==> src/rtl/dm_pkg.sv <==
// Shared debug-module types: state encoding and AXI response codes for the
// system-bus-access AXI4-Lite bridge.
package dm_pkg;

  typedef enum logic [2:0] {
    AxIdle,
    AxWrite,
    AxWaitB,
    AxRead,
    AxWaitR,
    AxResp
  } sba_axil_state_e;

  localparam logic [1:0] AxiRespOkay = 2'b00;

endpackage

==> src/rtl/dm_sba_axil_bridge.sv <==
// Converts each SBA req/gnt/r_valid access into exactly one AXI4-Lite transaction.
// Optional response timeout with late-beat sinking: define DM_SBA_AXIL_TIMEOUT_EN.
module dm_sba_axil_bridge
  import dm_pkg::*;
#(
  parameter int unsigned BusWidth      = 32,
  parameter int unsigned TimeoutCycles = 1024
) (
  input  logic                  clk_i,
  input  logic                  rst_ni,
  input  logic                  dmactive_i,
  input  logic                  req_i,
  input  logic [BusWidth-1:0]   add_i,
  input  logic                  we_i,
  input  logic [BusWidth-1:0]   wdata_i,
  input  logic [BusWidth/8-1:0] be_i,
  output logic                  gnt_o,
  output logic                  r_valid_o,
  output logic [BusWidth-1:0]   r_rdata_o,
  output logic                  r_err_o,
  output logic [BusWidth-1:0]   m_awaddr_o,
  output logic [2:0]            m_awprot_o,
  output logic                  m_awvalid_o,
  input  logic                  m_awready_i,
  output logic [BusWidth-1:0]   m_wdata_o,
  output logic [BusWidth/8-1:0] m_wstrb_o,
  output logic                  m_wvalid_o,
  input  logic                  m_wready_i,
  input  logic [1:0]            m_bresp_i,
  input  logic                  m_bvalid_i,
  output logic                  m_bready_o,
  output logic [BusWidth-1:0]   m_araddr_o,
  output logic [2:0]            m_arprot_o,
  output logic                  m_arvalid_o,
  input  logic                  m_arready_i,
  input  logic [BusWidth-1:0]   m_rdata_i,
  input  logic [1:0]            m_rresp_i,
  input  logic                  m_rvalid_i,
  output logic                  m_rready_o
);

  sba_axil_state_e       r_state, w_state_nxt;
  logic [BusWidth-1:0]   r_addr, r_wdata, r_rdata, w_rdata_nxt;
  logic [BusWidth/8-1:0] r_be;
  logic                  r_aw_done, r_w_done, r_err, r_quiet;
  logic                  w_aw_done_nxt, w_w_done_nxt, w_err_nxt;
  logic                  w_grant, w_busy, w_block;

  assign w_busy  = (r_state == AxWrite) || (r_state == AxWaitB) ||
                   (r_state == AxRead)  || (r_state == AxWaitR);
  assign w_grant = req_i && (r_state == AxIdle) && !w_block;
  assign gnt_o   = w_grant;

  assign m_awaddr_o = r_addr;
  assign m_araddr_o = r_addr;
  assign m_wdata_o  = r_wdata;
  assign m_wstrb_o  = r_be;
  assign m_awprot_o = 3'b000;
  assign m_arprot_o = 3'b000;
  assign r_rdata_o  = r_rdata;
  assign r_err_o    = r_err;

`ifdef DM_SBA_AXIL_TIMEOUT_EN
  localparam int unsigned CntW = $clog2(TimeoutCycles + 1);

  logic [CntW-1:0] r_cnt;
  logic            r_pend, r_pend_we;
  logic            w_rsp_done, w_tmo_fire, w_sink;

  assign w_rsp_done = ((r_state == AxWaitB) && m_bvalid_i) ||
                      ((r_state == AxWaitR) && m_rvalid_i);
  // A real response arriving on the last allowed cycle wins over the timeout.
  assign w_tmo_fire = w_busy && (r_cnt == CntW'(TimeoutCycles - 1)) && !w_rsp_done;
  assign w_sink     = (r_state == AxIdle) && r_pend &&
                      (r_pend_we ? m_bvalid_i : m_rvalid_i);
  assign w_block    = r_pend;

  always_ff @(posedge clk_i or negedge rst_ni) begin
    if (!rst_ni) begin
      r_cnt     <= '0;
      r_pend    <= 1'b0;
      r_pend_we <= 1'b0;
    end else begin
      r_cnt <= w_busy ? r_cnt + 1'b1 : '0;
      if (w_tmo_fire) begin
        r_pend    <= 1'b1;
        r_pend_we <= (r_state == AxWrite) || (r_state == AxWaitB);
      end else if (w_sink) begin
        r_pend <= 1'b0;
      end
    end
  end
`else
  assign w_block = 1'b0;
`endif

  always_comb begin
    w_state_nxt   = r_state;
    w_aw_done_nxt = r_aw_done;
    w_w_done_nxt  = r_w_done;
    w_rdata_nxt   = r_rdata;
    w_err_nxt     = r_err;
    m_awvalid_o   = 1'b0;
    m_wvalid_o    = 1'b0;
    m_bready_o    = 1'b0;
    m_arvalid_o   = 1'b0;
    m_rready_o    = 1'b0;
    r_valid_o     = 1'b0;
    case (r_state)
      AxIdle: begin
        if (w_grant) begin
          w_aw_done_nxt = 1'b0;
          w_w_done_nxt  = 1'b0;
          w_state_nxt   = we_i ? AxWrite : AxRead;
        end
      end
      AxWrite: begin
        // AW and W retire independently; valid is held only until its own handshake.
        m_awvalid_o   = ~r_aw_done;
        m_wvalid_o    = ~r_w_done;
        w_aw_done_nxt = r_aw_done | m_awready_i;
        w_w_done_nxt  = r_w_done | m_wready_i;
        if (w_aw_done_nxt && w_w_done_nxt) w_state_nxt = AxWaitB;
      end
      AxWaitB: begin
        m_bready_o = 1'b1;
        if (m_bvalid_i) begin
          w_rdata_nxt = '0;
          w_err_nxt   = (m_bresp_i != AxiRespOkay);
          w_state_nxt = AxResp;
        end
      end
      AxRead: begin
        m_arvalid_o = 1'b1;
        if (m_arready_i) w_state_nxt = AxWaitR;
      end
      AxWaitR: begin
        m_rready_o = 1'b1;
        if (m_rvalid_i) begin
          w_rdata_nxt = m_rdata_i;
          w_err_nxt   = (m_rresp_i != AxiRespOkay);
          w_state_nxt = AxResp;
        end
      end
      AxResp: begin
        r_valid_o   = dmactive_i && !r_quiet;
        w_state_nxt = AxIdle;
      end
      default: w_state_nxt = AxIdle;
    endcase
`ifdef DM_SBA_AXIL_TIMEOUT_EN
    if (w_tmo_fire) begin
      w_state_nxt = AxResp;
      w_rdata_nxt = '0;
      w_err_nxt   = 1'b1;
    end
    if ((r_state == AxIdle) && r_pend) begin
      m_bready_o = r_pend_we;
      m_rready_o = ~r_pend_we;
    end
`endif
  end

  always_ff @(posedge clk_i or negedge rst_ni) begin
    if (!rst_ni) begin
      r_state   <= AxIdle;
      r_addr    <= '0;
      r_wdata   <= '0;
      r_be      <= '0;
      r_aw_done <= 1'b0;
      r_w_done  <= 1'b0;
      r_rdata   <= '0;
      r_err     <= 1'b0;
      r_quiet   <= 1'b0;
    end else begin
      r_state   <= w_state_nxt;
      r_aw_done <= w_aw_done_nxt;
      r_w_done  <= w_w_done_nxt;
      r_rdata   <= w_rdata_nxt;
      r_err     <= w_err_nxt;
      if (w_grant) begin
        r_addr  <= add_i;
        r_wdata <= wdata_i;
        r_be    <= be_i;
      end
      // Any dmactive_i drop while the bus access is in flight silences its completion.
      if (!w_busy) r_quiet <= 1'b0;
      else if (!dmactive_i) r_quiet <= 1'b1;
    end
  end

endmodule

==> config.mk <==
export PLATFORM = asap7
export DESIGN_NAME = dm_sba_axil_bridge
export DESIGN_NICKNAME = d
export VERILOG_FILES = /design/src/rtl/dm_pkg.sv /design/src/rtl/dm_sba_axil_bridge.sv
export SDC_FILE = /design/constraint.sdc
export NUM_CORES = 1
export LEC_CHECK = 0
export BUFFER_PORTS_ARGS = -buffer_cell BUFx2_ASAP7_75t_R
export CAP_MARGIN = 20
export CORE_MARGIN = 3
export CORE_UTILIZATION = 44
export CORNER = BC
export DETAILED_ROUTE_END_ITERATION = 7
export HOLD_SLACK_MARGIN = 3.0
export PLACE_DENSITY = 0.83
export SETUP_SLACK_MARGIN = 20.0
export SKIP_LAST_GASP = 1
export SYNTH_ARGS = -nofsm -noshare
export SYNTH_HDL_FRONTEND = slang
export SYNTH_SLANG_ARGS = --single-unit
==> constraint.sdc <==
# times in ps, capacitances in fF
create_clock -name clk_i -period 170 [get_ports clk_i]
set_input_delay 25.5 -clock clk_i [delete_from_list [all_inputs] [get_ports clk_i]]
set_output_delay 25.5 -clock clk_i [all_outputs]
set_load 2 [all_outputs]
==> results by group <==
Status
  – Status: finished, violations left
  – Failing checks: negative setup slack

Critical path
  – Crit path launch type: register
  – Critical R2R Capture: r_rdata_o[3]
  – FF-to-FF path depth: 9
  – Critical path class: register to register
  – CP required: 206 ps
  – WP data arrival: approximately 240 ps
  – R2r startpoint: r_state[1]
  – Worst reg2reg setup slack: -34 ps
  – Worst setup EP type: register
  – CP Max Fanout: 7

Pwr
  – Power share of the combinational group: between 60% and 70%
  – Pwr dens: about 51000 mW/mm^2
  – LEAKAGE: approximately 74 nW
  – P_sw: ~2.6 mW
  – Max VDD drop: roughly 13000 uV
  – Clock power share: 7.3%
  – Sw Share: 38.11%
  – Internal: 4.256 mW
  – Reg power frac: 25.3%

Logic synthesis
  – Sequential area share after synthesis: between 50% and 60%
  – Simple-Gate Fraction of Synth Area: approximately an eighth
  – Largest family of logic cells by synthesized area: compound AO/OA/AOI/OAI gates
  – Synth warn: 1
  – Avg Cell Area, Syn: about 0.14 um^2
  – Ys async rst share: 100.0%
  – Ys flop type: DFFASRHQNx1
  – Post-synthesis adder-cell area fraction: 0%
  – #FFs+latches synth: 107
  – Post-synthesis compound-gate area fraction: 16.40%
  – Synthesized area: between 70 and 80 um^2
  – Post-Syn Instances: 489
  – Synth unique cells: 28
  – XOR/XNOR Fraction of Synth Area: less than 1%

GRT
  – Vias in the first global route: 7285
  – Tot GR Track Use: 9.999%
  – GRT overflow: 0
  – First-pass GRT wire length: ~4.3 mm
  – Largest net degree at the start of global routing: 59

Placed design
  – Detail Placement HPWL: about 1.8 mm
  – Gpl congestion: between 0.5 and 0.6
  – Setup WS pre-CTS: -12.54 ps
  – Port bufs: ~250

Timing
  – Slew Limit Headroom: 59.35%
  – Fin crit period: between 200 and 250 ps
  – FMAX: 4.895 GHz
  – Worst setup margin: -34.27 ps
  – Final hold violation count: 0
  – Period utilisation layout: 120.2%
  – Final setup vio count: approximately 110
  – Clk_skew: 3.595 ps
  – Worst-Margin Slew: about 130 ps
  – Pins Over Slew Limit: 0
  – Post-route setup TNS: -2433 ps
  – Unrepaired setup endpoints after global routing: yes

Clock network
  – CTS Buf Count: 9
  – # H-tree levels: 3
  – CTS clock-pin slew for the worst setup and hold paths: between 20 and 25 ps
  – Clock root buffer: BUFx4
  – CTS tree: built
  – Worst skew pair latency: between 40 and 50 ps
  – Clock buffer depth: 2
  – Clk sinks: around 110

Drt
  – Routed vias/inst: about 6
  – DRT iter0 DRCs: about 200
  – DRC: 0
  – Drt pass-1 iters: 4
  – Post-route ant nets: 0
  – Via count: 7794
  – Total Routed Length: around 3.3 mm
  – Wire per inst: about 2.6 um

Die
  – Initial Utilization: between 40 and 50%
  – Row Count: between 40 and 50
  – Die X: around 19 um
  – Die ar.: around 350 um^2
  – I/O pin cnt: between 200 and 300
  – Core area: between 150 and 200 um^2
  – Die Ht: between 15 and 20 um

Run
  – Max_cap viols: 0

Worst hold path
  – WHS Endpoint: r_quiet
  – Hold path start: dmactive_i
  – Hold depth: 4
  – Hold WC Path Type: input port to register

Layout
  – Fill cells: between 500 and 600
  – Share of cells above drive strength 1: roughly 65%
  – Synth-to-Final Area Change: 88.69%
  – Total Nets Final: about 1300
  – Diodes inserted: 0
## logic make-up (layout without fill, tap and decap cells)
kind of cell,after synthesis,in the layout
XOR/XNOR,1,1
flip-flops,107,107
other,2,113
buffers and inverters,172,743
AND/OR/NAND/NOR,92,92
AO/OA/AOI/OAI,115,115
## state kept, by name (all words and copies together) (netlist names)
register / count
m_araddr_o: 32
m_wdata_o: 32
r_rdata_o: 32
m_wstrb_o: 4
r_state: 3
r_aw_done: 1
r_err_o: 1
r_quiet: 1
r_w_done: 1
## cell type report
cell class	instances	area (um^2)	area share, %
clock buffers	13	1.312	0.9826
clock inverters	2	0.1458	0.1092
inverters	109	4.870	3.647
multi-input cells	208	24.70	18.50
flip-flops and latches	107	40.56	30.37
well taps	92	2.683	2.009
tie cells	113	4.943	3.701
repair buffers	619	54.33	40.68
## routing by layer
metal	track usage, %	up-vias	wire length, um
M7	0	-	0
M6	0	0	0
M5	3.973	2	229
M4	7.563	160	653
M3	20.35	890	1537
M2	17.23	4007	854
M1	-	2735	-
## critical path, cell delays in order (launching register included)
cell         delay [ps]
DFFASRHQNx1          45
BUFx6f               19
BUFx6f               13
NAND2x2              10
NOR2x2                9
BUFx3                14
OR2x2                19
NAND2x2              20
BUFx6f               18
AO32x2               20
## synthesized netlist by cell type (2+ instances only)
master,n,area [um^2]
AOI21x1,2,0.2333
NAND2x2,2,0.2916
AO32x2,29,3.805
BUFx4f,6,0.6998
AO32x1,4,0.4666
OA21x2,3,0.3062
AO21x1,75,6.561
BUFx2,51,3.718
BUFx6f,5,0.7290
DFFASRHQNx1,107,40.56
NOR2x1,73,6.386
OR3x1,3,0.2624
INVx1,108,4.724
AND3x1,4,0.3499
AND2x2,4,0.3499
## per-stage QoR
step | power [mW] | utilization [%] | cells | hold slack [ps] | cell area [um^2]
global placement | 4.779 | 63.07 | 917 | 34.16 | 98.98
finish | 6.876 | 85.09 | 1263 | 6.152 | 133.5
global route | 7.061 | 85.09 | 1263 | 3.954 | 133.5
detailed placement | 4.821 | 63.07 | 917 | 34.28 | 98.98
CTS | 6.224 | 80.84 | 1226 | -9.952 | 126.9
floorplan | 4.044 | - | 600 | 8.597 | 80.83
## repair_timing
item,in CTS,in global routing
hold endpoints to repair,210,10
gates cloned,13,3
setup buffers,75,31
pin swaps,7,31
hold buffers,206,3
gates resized for setup,107,112
setup endpoints to repair,207,220
## placed cells by master, fill, tap and decap left out, drive strengths merged, types with 2 or more instances in the layout
| master | netlist | final |
|---|---|---|
| AND2 | 5 | 5 |
| AOI21 | 2 | 2 |
| TIEHI | 1 | 107 |
| AO32 | 33 | 33 |
| BUF | 63 | 632 |
| NAND2 | 2 | 2 |
| TIELO | 1 | 6 |
| AO21 | 76 | 76 |
| NOR2 | 73 | 73 |
| INV | 109 | 111 |
| OA21 | 3 | 3 |
| DFFASRHQN | 107 | 107 |
| AND3 | 4 | 4 |
| OR3 | 4 | 4 |
## power groups by stage
stage	Combinational (mW)	Sequential (mW)	Clock, mW
3_3_place_gp	2.91	1.87	0
6_report	4.64	1.74	0.501
4_1_cts	4.03	1.71	0.485
5_1_grt	4.79	1.75	0.518
3_5_place_dp	2.94	1.88	0
2_1_floorplan	2.18	1.86	0
## how the worst max path moves through the flow
stage	start	to	slack [ps]	cells past startpoint
floorplan	r_state[1]	r_rdata_o[22]	-19	6
global placement	r_state[2]	m_wdata_o[17]	-10	5
detailed placement	r_state[2]	m_wdata_o[19]	-13	5
CTS	r_state[2]	r_valid_o	-32	5
global route	r_state[1]	r_rdata_o[22]	-40	9
finish	r_state[1]	r_rdata_o[3]	-34	9
Power figures use the tool's default switching activity.
